### src/rtl/instr_encoder.sv
// RV64 instruction encoder: packs decoded fields (I-load/S/B/R) into a 32-bit word,
// flags out-of-range immediates, and streams results through a 2-entry output FIFO.
module instr_encoder #(
  parameter int CNT_W = 16,
  parameter int ERR_W = 8
) (
  input  logic             clk,
  input  logic             rst_n,
  input  logic             in_valid,
  output logic             in_ready,
  input  logic [1:0]       fmt,
  input  logic [2:0]       funct3,
  input  logic [6:0]       funct7,
  input  logic [4:0]       rd,
  input  logic [4:0]       rs1,
  input  logic [4:0]       rs2,
  input  logic [63:0]      imm,
  output logic             out_valid,
  input  logic             out_ready,
  output logic [31:0]      out_inst,
  output logic             out_err,
  output logic [CNT_W-1:0] enc_count,
  output logic [ERR_W-1:0] err_count
);

  localparam logic [1:0] FMT_I = 2'b00;
  localparam logic [1:0] FMT_S = 2'b01;
  localparam logic [1:0] FMT_B = 2'b10;
  localparam logic [1:0] FMT_R = 2'b11;

  localparam logic [6:0] OPC_LOAD   = 7'b0000011;
  localparam logic [6:0] OPC_STORE  = 7'b0100011;
  localparam logic [6:0] OPC_BRANCH = 7'b1100011;
  localparam logic [6:0] OPC_OP     = 7'b0110011;

  // Handshake: a transfer happens on a rising edge where valid && ready are both 1;
  // valid never waits on ready, and ready here depends only on registered FIFO state.
  logic        push;
  logic        pop;
  logic [1:0]  count;
  logic [31:0] head_inst;
  logic        head_err;
  logic [31:0] tail_inst;
  logic        tail_err;

  logic [31:0] enc_inst;
  logic        enc_err;
  logic        hi11_ok;
  logic        hi12_ok;

  // An immediate fits when everything above the top encoded bit is a sign extension.
  assign hi11_ok = (&imm[63:11]) || (~|imm[63:11]);
  assign hi12_ok = (&imm[63:12]) || (~|imm[63:12]);

  always_comb begin
    enc_inst = 32'd0;
    enc_err  = 1'b0;
    case (fmt)
      FMT_I: begin
        enc_inst = {imm[11:0], rs1, funct3, rd, OPC_LOAD};
        enc_err  = !hi11_ok;
      end
      FMT_S: begin
        enc_inst = {imm[11:5], rs2, rs1, funct3, imm[4:0], OPC_STORE};
        enc_err  = !hi11_ok;
      end
      FMT_B: begin
        enc_inst = {imm[12], imm[10:5], rs2, rs1, funct3, imm[4:1], imm[11], OPC_BRANCH};
        enc_err  = !hi12_ok || imm[0];
      end
      FMT_R: begin
        enc_inst = {funct7, rs2, rs1, funct3, rd, OPC_OP};
        enc_err  = 1'b0;
      end
      default: begin
        enc_inst = 32'd0;
        enc_err  = 1'b0;
      end
    endcase
  end

  assign in_ready  = (count != 2'd2);
  assign out_valid = (count != 2'd0);
  assign push      = in_valid && in_ready;
  assign pop       = out_valid && out_ready;
  assign out_inst  = head_inst;
  assign out_err   = head_err;

  // Head is slot 0; slot 1 only holds data when count is 2.
  always_ff @(posedge clk or negedge rst_n) begin
    if (!rst_n) begin
      count     <= 2'd0;
      head_inst <= 32'd0;
      head_err  <= 1'b0;
      tail_inst <= 32'd0;
      tail_err  <= 1'b0;
    end else begin
      if (push && pop) begin
        head_inst <= enc_inst;
        head_err  <= enc_err;
      end else if (push) begin
        if (count == 2'd0) begin
          head_inst <= enc_inst;
          head_err  <= enc_err;
        end else begin
          tail_inst <= enc_inst;
          tail_err  <= enc_err;
        end
        count <= count + 2'd1;
      end else if (pop) begin
        if (count == 2'd2) begin
          head_inst <= tail_inst;
          head_err  <= tail_err;
        end
        count <= count - 2'd1;
      end
    end
  end

  always_ff @(posedge clk or negedge rst_n) begin
    if (!rst_n) begin
      enc_count <= '0;
      err_count <= '0;
    end else if (push) begin
      enc_count <= enc_count + CNT_W'(1);
      if (enc_err && (err_count != {ERR_W{1'b1}})) begin
        err_count <= err_count + ERR_W'(1);
      end
    end
  end

endmodule

### config.mk
export PLATFORM = asap7
export DESIGN_NAME = instr_encoder
export DESIGN_NICKNAME = d
export VERILOG_FILES = /design/src/rtl/instr_encoder.sv
export SDC_FILE = /design/constraint.sdc
export NUM_CORES = 1
export LEC_CHECK = 0
export BUFFER_PORTS_ARGS = -buffer_cell BUFx2_ASAP7_75t_R
export CELL_PAD_IN_SITES_DETAIL_PLACEMENT = 1
export CELL_PAD_IN_SITES_GLOBAL_PLACEMENT = 1
export CORE_MARGIN = 1.2
export CORE_UTILIZATION = 38
export CORNER = BC
export CTS_CLUSTER_DIAMETER = 50
export DETAILED_ROUTE_END_ITERATION = 8
export PLACE_DENSITY_LB_ADDON = 0.1
export SLEW_MARGIN = 5
export SYNTH_ARGS = -nofsm -noshare
export SYNTH_HDL_FRONTEND = slang
export SYNTH_SLANG_ARGS = --single-unit
export TNS_END_PERCENT = 30
### constraint.sdc
# times in ps, capacitances in fF
create_clock -name clk -period 250 [get_ports clk]
set_clock_uncertainty 10 [all_clocks]
set_input_delay 12.5 -clock clk [delete_from_list [all_inputs] [get_ports clk]]
set_output_delay 12.5 -clock clk [all_outputs]
set_load 5 [all_outputs]
Word-level counts from Yosys, hierarchy flattened
Index checks and enable logic that the tools add are counted.
{ "word_totals": {"elab_cells": 60, "input_bits": 95, "output_inout_bits": 59, "register_bits": 92} }
{ "op_classes": {"n_bitwise": 2, "n_mux": 14, "n_eq_ne": 7, "n_addsub": 4, "reduce_logical": 26} }
{ "ops": {"columns": ["cell", "n"], "rows": [
  ["2-to-1 mux 32 bit", 5],
  ["one-hot mux 32 bit (4 select lines)", 1],
  ["AND reduction 53 bit", 1],
  ["OR reduction 53 bit", 1],
  ["AND reduction 52 bit", 1],
  ["OR reduction 52 bit", 1],
  ["adder 16 x 1 -> 16 bit, second input constant", 1],
  ["adder 8 x 1 -> 8 bit, second input constant", 1],
  ["inequality test 8 bit, second input constant", 1],
  ["== test 2 bit, second input constant", 3],
  ["AND reduction 3 bit", 2],
  ["nonzero test 3 bit", 2],
  ["2-to-1 mux 1 bit", 5],
  ["logical AND 1 bit", 4],
  ["zero test 1 bit", 4],
  ["zero test 2 bit", 2],
  ["2-to-1 mux 2 bit", 2],
  ["AND reduction 2 bit", 2],
  ["nonzero test 2 bit", 2],
  ["logical OR 1 bit", 3],
  ["inequality test 3 x 1 -> 1 bit, second input constant", 1],
  ["one-hot mux 1 bit (3 select lines)", 1],
  ["adder 2 x 1 -> 2 bit, second input constant", 1],
  ["== test 2 x 1 -> 1 bit, second input constant", 1],
  ["other kinds (4)", 5]
]} }

Depth between registers and ports, before layout
Gate-level depths: netlist of run 1.
{ "depth": {"word_depth": 9, "mapped_depth": 8, "mapped_depth_nobuf": 7} }

Least setup slack after synthesis of run 1
No wires, ideal clock.
{ "synth_path": {"kind": "reg-to-reg", "from": "register count[1]", "to": "register err_count[5]", "n_path_buf": 1, "setup_ps": 15.4, "t_arrival_ps": 221.9, "stages_incl_launch_ff": 9, "slack_ps": 2.7, "period_less_slack_ps": 247.3, "required_ps": 224.6, "cell_sequence": "DFFASRHQNx1 -> INVx1 -> AND2x4 -> INVx1 -> AND2x2 -> BUFx2 -> AND3x1 -> AND3x2 -> XNOR2x1"} }
{ "synth_via": {"elab_chain_cells": 3} }
{ "synth_lines": {"columns": ["item", "line_no", "text"], "rows": [
  ["start, declared", "40", "logic [1:0] count;"],
  ["start signal, assigned", "109", "count <= count + 2'd1;"],
  ["start signal, assigned", "115", "count <= count - 2'd1;"],
  ["inequality test 2 bit", "82", "assign in_ready = (count != 2'd2);"],
  ["via in_ready", "10", "output logic in_ready,"],
  ["logical AND 1 bit", "84", "assign push = in_valid && in_ready;"],
  ["AND reduction 2 bit (no source line)", null, null],
  ["end signal, assigned", "127", "err_count <= err_count + ERR_W'(1);"],
  ["end, declared", "23", "output logic [ERR_W-1:0] err_count"]
]} }
The timed path passes the listed nets, and every way through them passes these cells.
A chain may end at the register's enable or synchronous reset.

Final worst setup path of run 1
{ "layout_path": {"from": "register enc_count[1]", "to": "register enc_count[11]"} }
{ "layout_via": {"elab_chain_cells": 1} }
{ "layout_lines": {"columns": ["item", "line_no", "text"], "rows": [
  ["start, declared", "22", "output logic [CNT_W-1:0] enc_count,"],
  ["start signal, assigned", "125", "enc_count <= enc_count + CNT_W'(1);"],
  ["adder 16 x 1 -> 16 bit", "125", null]
]} }
No other way between the ends.

==> results of run 1 <==
==> cells in the mapped netlist, drive strengths merged, types with 2 or more instances <==
master | instances | share of area (%)
AOI22 | 2 | 0.42
OR4 | 13 | 1.9
AND2 | 27 | 3.6
AND3 | 13 | 1.7
AOI21 | 36 | 6.1
AND5 | 6 | 1.0
NAND2 | 27 | 3.4
NAND3 | 2 | 0.47
AO21 | 27 | 3.4
OR5 | 8 | 1.4
XNOR2 | 18 | 4.3
OA21 | 14 | 2.1
BUF | 29 | 3.3
NOR2 | 13 | 1.7
AO221 | 14 | 3.0
OA211 | 18 | 3.0
OR3 | 14 | 1.8
INV | 67 | 4.3
DFFASRHQN | 86 | 47
OAI21 | 19 | 3.2
AND4 | 12 | 1.8
==> state kept, by name (all words and copies together), names as in the netlist <==
register and flops:
enc_count 16, err_count 8, tail_err 1, out_inst 29
out_err 1, tail_inst 29, count 2
==> through the flow <==
step	total power [µW]	hold WS, ps	utilization [%]	worst slack [ps]
floorplan	1530	-14.4	-	2.69
global placement	1780	19.9	48.7	9.02
detailed placement	1790	19.5	48.7	5.71
CTS	2160	0.327	53.2	13.3
global route	2230	1.07	53.2	7.92
finish	2150	1.84	53.2	11.7
==> report_power, final <==
group / leakage [µW] / switching [µW] / internal (µW) / total [µW]
clock network: 0.00135 / 176 / 154 / 331
logic: 0.0356 / 521 / 419 / 940
registers: 0.0104 / 137 / 740 / 878
==> worst paths after layout <==
kind	from	end	slack (ps)	depth (start not counted)
setup / recovery	enc_count[1]	enc_count[11]	12	6
hold / removal	out_ready	tail_inst[1]	2	4
setup reg to reg	enc_count[1]	enc_count[11]	12	6
hold reg to reg	tail_inst[1]	tail_inst[1]	28	1
max in group asynchronous	rst_n	enc_count[11]	175	6
min in group asynchronous	rst_n	enc_count[8]	11	5
==> logic make-up after synthesis <==
logic type	share of synthesized area, %
compound gates	21.6
other cells	0.127
simple gates	18.9
xor+xnor	4.55
flops	47.3
buf+inv	7.53
==> worst max-delay path: cells and delay by family (launching register included) <==
family / cells / cell delay (ps)
and+or+nand+nor: 5 / 154
DFF: 1 / 48
AOI/OAI and AO/OA: 1 / 10
==> layer usage <==
metal	vias to the layer above	part of all wire [%]
M7	-	0
M6	0	0
M5	0	3.6
M4	75	11
M3	317	48
M2	3183	37
M1	2172	-
==> repair_timing <==
action | in CTS | in global routing
setup buffers | 0 | 0
hold endpoints to repair | 139 | 1
hold buffers | 87 | 1
==> final cells by class <==
cell class,count,area (µm²)
clock inverters,2,0.175
multi-input cells,287,31.0
well taps,98,2.86
fillers,1309,82.9
tie cells,88,3.85
repair buffers,257,19.3
flip-flops and latches,86,32.6
inverters,67,2.93
clock buffers,12,1.50
==> layout by cell type (no fill, tap or decap), types with 2 or more instances in the layout <==
master / Yosys / layout
AND2x2: 25 / 25
TIEHIx1: 1 / 86
XNOR2x2: 12 / 12
XNOR2x1: 6 / 6
NOR2x1: 13 / 13
INVx1: 67 / 67
BUFx4: 0 / 9
AO221x1: 14 / 14
BUFx2: 25 / 239
AND5x1: 6 / 6
AND4x2: 2 / 2
OR3x1: 14 / 14
BUFx3: 2 / 12
NAND2x1: 27 / 27
OA211x2: 18 / 18
DFFASRHQNx1: 86 / 86
AND3x1: 10 / 10
TIELOx1: 1 / 2
BUFx6f: 1 / 6
AND3x2: 3 / 3
BUFx8: 0 / 2
AOI21x1: 36 / 36
OAI21x1: 19 / 19
AND2x4: 2 / 2
OR5x1: 8 / 8
OR4x1: 13 / 13
AND4x1: 10 / 10
AOI22x1: 2 / 2
OA21x2: 14 / 14
NAND3x1: 2 / 2
AO21x1: 27 / 27
==> impl_metrics.tcl, run 1 <==
set metrics [dict create \
    outcome "complete, no violations" \
    wl_m2_um 658 \
    synthArstFlopShare_pct 100 \
    worst-path-max-fanout 5 \
    num_io_pins 154 \
    wl_per_cell_um 1.97 \
    instances_no_fill 897 \
    grt_pass1_wl_um 2860 \
    yosys_most_used_dff "DFFASRHQNx1" \
    clock.fmax_mhz 4200 \
    rsz0062_at_grt "no" \
    path_clk_slew_ps 20 \
    place_inst 795 \
    area_delta_synth_final_pct 36.8 \
    gp_congestion 0.562 \
    h-tree-depth 3 \
    drc 0 \
    ys_ff_latch 86 \
    dr_wl_m4_um 194 \
    hpwl_um 1330 \
    clk_latency_ps 48 \
    cts_sinks 86 \
    portBuffers 151 \
    core-area_um2 177 \
    crit_arrival_ps 263 \
    path_cells "OR3x1 -> OR4x1 -> OR3x1 -> OR4x1 -> OAI21x1 -> AND2x2" \
    hold_class "in2reg" \
    numCtsBuffers 9 \
    ys_seq_area_share_pct 47.3 \
    syn_inst 471 \
    wl_um 1770 \
    fin_crit_sh_pct 95.3 \
    synth.distinct_cells 34 \
    clockRootBuffer "BUFx4" \
    fin_area_um2 94.3 \
    diodes 0 \
    grt_pass1_vias 5921 \
    tns_ps 0 \
    ir_drop_uv 4380 \
    path_class "reg2reg" \
    cts_resized 0 \
    max_stage_delay_ps 48 \
    avgSynthCellArea_um2 0.146 \
    cts_max_path_buffers 2 \
    die_w_um 15.9 \
    gr-usage-m3_pct 17.9 \
    dr.pass1.iters 4 \
    cts_tree "built" \
    netlist_area_um2 68.9 \
    m4_usage_pct 3.96 \
    die-area_um2 252 \
    max_cap_viol_count 0 \
    crit_path_end_kind "flop" \
    grt.busiest_layer "M2" \
    fp.dieH_um 15.9 \
    gr-usage-m2_pct 18.5 \
    final_max_slew_viol_count 0 \
    std_cell_rows 49 \
    critPathSlowestCell "DFFASRHQNx1" \
    drt_iter0_markers 119 \
    yosysWarnings 1 \
    period_minus_slack_ps 238 \
    final_layout_size_suffix_gt1_share_pct 43.7 \
    leakagePower_uw 0.0473 \
    start_util_pct 38.9 \
    hold_viol_final 0 \
    vias 5747 \
    detail-route-antenna-nets 0 \
    grt_start_max_net_pins 83 \
    pwr_density_cell_nw_per_um2 22800 \
    route.m3.wl_um 854 \
    grt_overflow 0 \
    postPlaceCellArea_um2 86.2 \
    crit_required_ps 274 \
    vias_per_cell 6.41 \
    max_slew_margin_pct 48.6 \
    worst_slew_pin_slew_ps 165 \
    grt_usage_pct 8.77 \
    cp-start-kind "flop" \
    setup_viol 0 \
    nets 891 \
]
(Power assumes the default switching activity.)
==> run 2, diff against run 1 <==
- RECOVER_POWER: unset -> 25
==> impl_metrics.tcl, run 2 (same netlist as run 1, synthesis figures left out) <==
set metrics [dict create \
    route.m3.wl_um 858 \
    area_delta_synth_final_pct 36.7 \
    h-tree-depth 3 \
    cts_sinks 86 \
    hold_viol_final 0 \
    max_slew_margin_pct -2.75 \
    critPathLaunch "enc_count[1]" \
    hp-start "out_ready" \
    clk_latency_ps 48 \
    cp-start-kind "flop" \
    grt_pass1_vias 5921 \
    tns_ps 0 \
    outcome "finished, violations left" \
    worst_slew_pin_slew_ps 329 \
    regToRegStartpoint "enc_count[1]" \
    core-area_um2 177 \
    period_minus_slack_ps 239 \
    p_clk_share_pct 15.4 \
    std_cell_rows 49 \
    nets 891 \
    final_max_slew_viol_count 22 \
    diodes 0 \
    leakagePower_uw 0.0472 \
    ir_drop_uv 4390 \
    clock.fmax_mhz 4190 \
    vias 5716 \
    grt_usage_pct 8.77 \
    pwr-share-seq_pct 40.9 \
    portBuffers 151 \
    worst-path-max-fanout 5 \
    postPlaceCellArea_um2 86.2 \
    fin_crit_sh_pct 95.5 \
    fin_area_um2 94.2 \
    dr_wl_m4_um 202 \
    num_io_pins 154 \
    final_util_pct 53.2 \
    detail-route-antenna-nets 0 \
    fp.dieH_um 15.9 \
    crit_required_ps 274 \
    instances_no_fill 897 \
    cts_tree "built" \
    drc 0 \
    wl_um 1770 \
    holdBufCountCts 87 \
    grt_overflow 0 \
    p_switching_uw 834 \
    pwr_density_cell_nw_per_um2 22800 \
    max_cap_viol_count 0 \
    power_frac_comb_pct 43.7 \
    wl_per_cell_um 1.97 \
    crit_path_end_kind "flop" \
    grt_pass1_wl_um 2860 \
    gp_congestion 0.562 \
    drt_iter0_markers 122 \
    dr.pass1.iters 4 \
    top_layer "M5" \
    setup_viol 0 \
    start_util_pct 38.9 \
    place_inst 795 \
    clockRootBuffer "BUFx4" \
    cts_max_path_buffers 2 \
    wl_m2_um 645 \
    crit_arrival_ps 263 \
    hold_slack_ps 2.32 \
    hold_class "in2reg" \
    numCtsBuffers 9 \
    p_int_uw 1320 \
    grt_start_max_net_pins 83 \
    vias_per_cell 6.37 \
    final_cell_mix "BUFx2, DFFASRHQNx1, TIEHIx1" \
    hpwl_um 1330 \
    rsz0062_at_grt "no" \
    switching_share_pct 38.8 \
    final_layout_size_suffix_gt1_share_pct 43.7 \
    cts_setup_buffers 0 \
    path_clk_slew_ps 20 \
    die-area_um2 252 \
    die_w_um 15.9 \
    path_class "reg2reg" \
    layout_commonest_cell "BUFx2" \
    violations "slew limit" \
    cts_resized 0 \
]
-- run 2: per-stage QoR --
stage / total power, µW / worst slack (ps)
after global routing: 2230 / 7.92
final: 2150 / 11.3
after CTS: 2160 / 13.3
after floorplan: 1530 / 2.69
after detailed placement: 1790 / 5.71
after global placement: 1780 / 9.02
-- run 2: routing by layer --
layer | vias up | global-route usage, %
M1 | 2172 | -
M7 | - | 0
M5 | 0 | 2.58
M2 | 3138 | 18.5
M6 | 0 | 0
M4 | 75 | 3.96
M3 | 331 | 17.9
-- run 2: path summary, 6_finish.rpt --
check                      slack (ps)  cells past startpoint             to
max                                11                      6  enc_count[11]
min                                 2                      4   tail_inst[1]
max reg2reg                        11                      6  enc_count[11]
min reg2reg                        28                      1   tail_inst[1]
max in group asynchronous         104                      6  enc_count[11]
min in group asynchronous          50                      5   enc_count[8]
-- run 2: layout make-up --
type | instances | area, µm²
well taps | 98 | 2.86
flip-flops and latches | 86 | 32.6
clock inverters | 2 | 0.175
fillers | 1309 | 83.0
clock buffers | 12 | 1.50
inverters | 67 | 2.93
tie cells | 88 | 3.85
repair buffers | 257 | 19.3
multi-input cells | 287 | 31.0
-- run 2: power groups by stage --
stage | combinational (µW) | clock, µW | sequential, µW
global route | 984 | 353 | 891
CTS | 948 | 336 | 879
detailed placement | 898 | 0 | 894
floorplan | 658 | 0 | 875
finish | 940 | 330 | 880
global placement | 889 | 0 | 888
-- run 2: worst max-delay path: stages (launching register included) --
cell and delay, ps:
DFFASRHQNx1 48, OR3x1 30, OR4x1 39, OR3x1 34, OR4x1 35, OAI21x1 10
AND2x2 16
==> run 3, diff against run 2 <==
- CELL_PAD_IN_SITES_DETAIL_PLACEMENT: 1 -> 0
==> impl_metrics.tcl, run 3 (same netlist as run 1, synthesis figures left out) <==
set metrics [dict create \
    outcome "complete, no violations" \
    regToRegStartpoint "enc_count[0]" \
    final.fill_count 954 \
    h-tree-depth 3 \
    leakagePower_uw 0.0476 \
    clockRootBuffer "BUFx4" \
    max_cap_viol_count 0 \
    hold_viol_final 0 \
    hold_class "in2reg" \
    crit_path_end_kind "flop" \
    cts_sinks 86 \
    cts_max_path_buffers 2 \
    fp.dieH_um 15.9 \
    fin_crit_sh_pct 95.2 \
    gp_congestion 0.562 \
    clk_latency_ps 49 \
    layout_commonest_cell "BUFx2" \
    dr.pass1.iters 4 \
    pwr_density_cell_nw_per_um2 23000 \
    crit_arrival_ps 264 \
    period_minus_slack_ps 238 \
    clock.fmax_mhz 4200 \
    die-area_um2 252 \
    multi_input_area_um2 31.0 \
    vias_per_cell 6.37 \
    nets 893 \
    hold_path_end "out_inst[22]" \
    portBuffers 151 \
    final_util_pct 53.6 \
    final_layout_size_suffix_gt1_share_pct 44.0 \
    crit_required_ps 276 \
    std_cell_rows 49 \
    diodes 0 \
    numCtsBuffers 9 \
    cts_setup_buffers 0 \
    place_inst 795 \
    start_util_pct 38.9 \
    detail-route-antenna-nets 0 \
    num_io_pins 154 \
    instances_no_fill 901 \
    hold_slack_ps 1.66 \
    max_slew_margin_pct 16.2 \
    vias 5737 \
    pre_cts_ws_ps 7.24 \
    wl_per_cell_um 1.85 \
    area_delta_synth_final_pct 37.7 \
    hp-start "rs2[2]" \
    final_max_slew_viol_count 0 \
    hold_depth 6 \
    cp-start-kind "flop" \
    r2r-end "enc_count[11]" \
    seqCellArea_um2 32.6 \
    path_clk_slew_ps 21 \
    grt_pass1_vias 5746 \
    worst_slew_pin_slew_ps 268 \
    grt_usage_pct 8.25 \
    r2r_slack_ps 12 \
    drc 0 \
    cts_tree "built" \
    core-area_um2 177 \
    tns_ps 0 \
    rsz0062_at_grt "no" \
    ir_drop_uv 5280 \
    drt_iter0_markers 122 \
    die_w_um 15.9 \
    wl_um 1670 \
    setup_ws_ps 12.1 \
    grt_pass1_wl_um 2700 \
    rr_worst_depth 6 \
    hpwl_um 1240 \
    path_class "reg2reg" \
    setup_viol 0 \
    critPathLaunch "enc_count[0]" \
    grt_start_max_net_pins 73 \
    worst-path-max-fanout 5 \
    final_cell_mix "BUFx2, DFFASRHQNx1, TIEHIx1" \
    grt_overflow 0 \
]
## run 3: metal layers
layer	share of wire [%]	track usage (%)	wire [µm]	up-vias
M6	0	0	0	0
M7	0	0	0	-
M5	3.9	2.63	65	0
M1	-	-	-	2180
M4	13	4.26	217	76
M2	36	17.2	602	3130
M3	47	16.4	780	351
## run 3: repair_timing
action / in CTS / in global routing
setup endpoints to repair: 0 / 0
gates resized for setup: 0 / 0
endpoints found under the hold margin: 139 / 1
hold buffers: 89 / 1
## run 3: final cells by class
| class | count | share of cell area (%) |
|---|---|---|
| clock buffers | 13 | 1.83 |
| tie cells | 88 | 4.06 |
| well taps | 98 | 3.01 |
| clock inverters | 3 | 0.492 |
| repair buffers | 259 | 20.5 |
| flip-flops and latches | 86 | 34.4 |
| inverters | 67 | 3.09 |
| multi-input cells | 287 | 32.7 |
## run 3: metrics by stage
step                      total power [µW]  cell area [µm²]
after floorplan                       1530             72.7
after global placement                1780             86.2
after detailed placement              1790             86.2
after CTS                             2200             94.9
after global routing                  2260             94.9
final                                 2180             94.9
## run 3: worst max-delay path: stages, from the launching register on
cell,delay (ps)
DFFASRHQNx1,49
OR3x1,30
OR4x1,39
OR3x1,34
OR4x1,35
OAI21x1,11
AND2x2,16
## run 3: how the worst max path moves through the flow
stage | slack [ps] | cells past startpoint | endpoint
4_1_cts | 14 | 6 | enc_count[11]
3_3_place_gp | 9 | 8 | err_count[2]
2_1_floorplan | 3 | 8 | err_count[5]
3_5_place_dp | 7 | 8 | err_count[2]
5_1_grt | 7 | 6 | enc_count[11]
6_report | 12 | 6 | enc_count[11]
## run 3: report_power, final
group / internal, µW / switching, µW / leakage (µW) / total [µW]
registers: 741 / 137 / 0.0104 / 878
logic: 419 / 519 / 0.0356 / 938
clock network: 184 / 185 / 0.00164 / 368
total: 1340 / 841 / 0.0476 / 2180
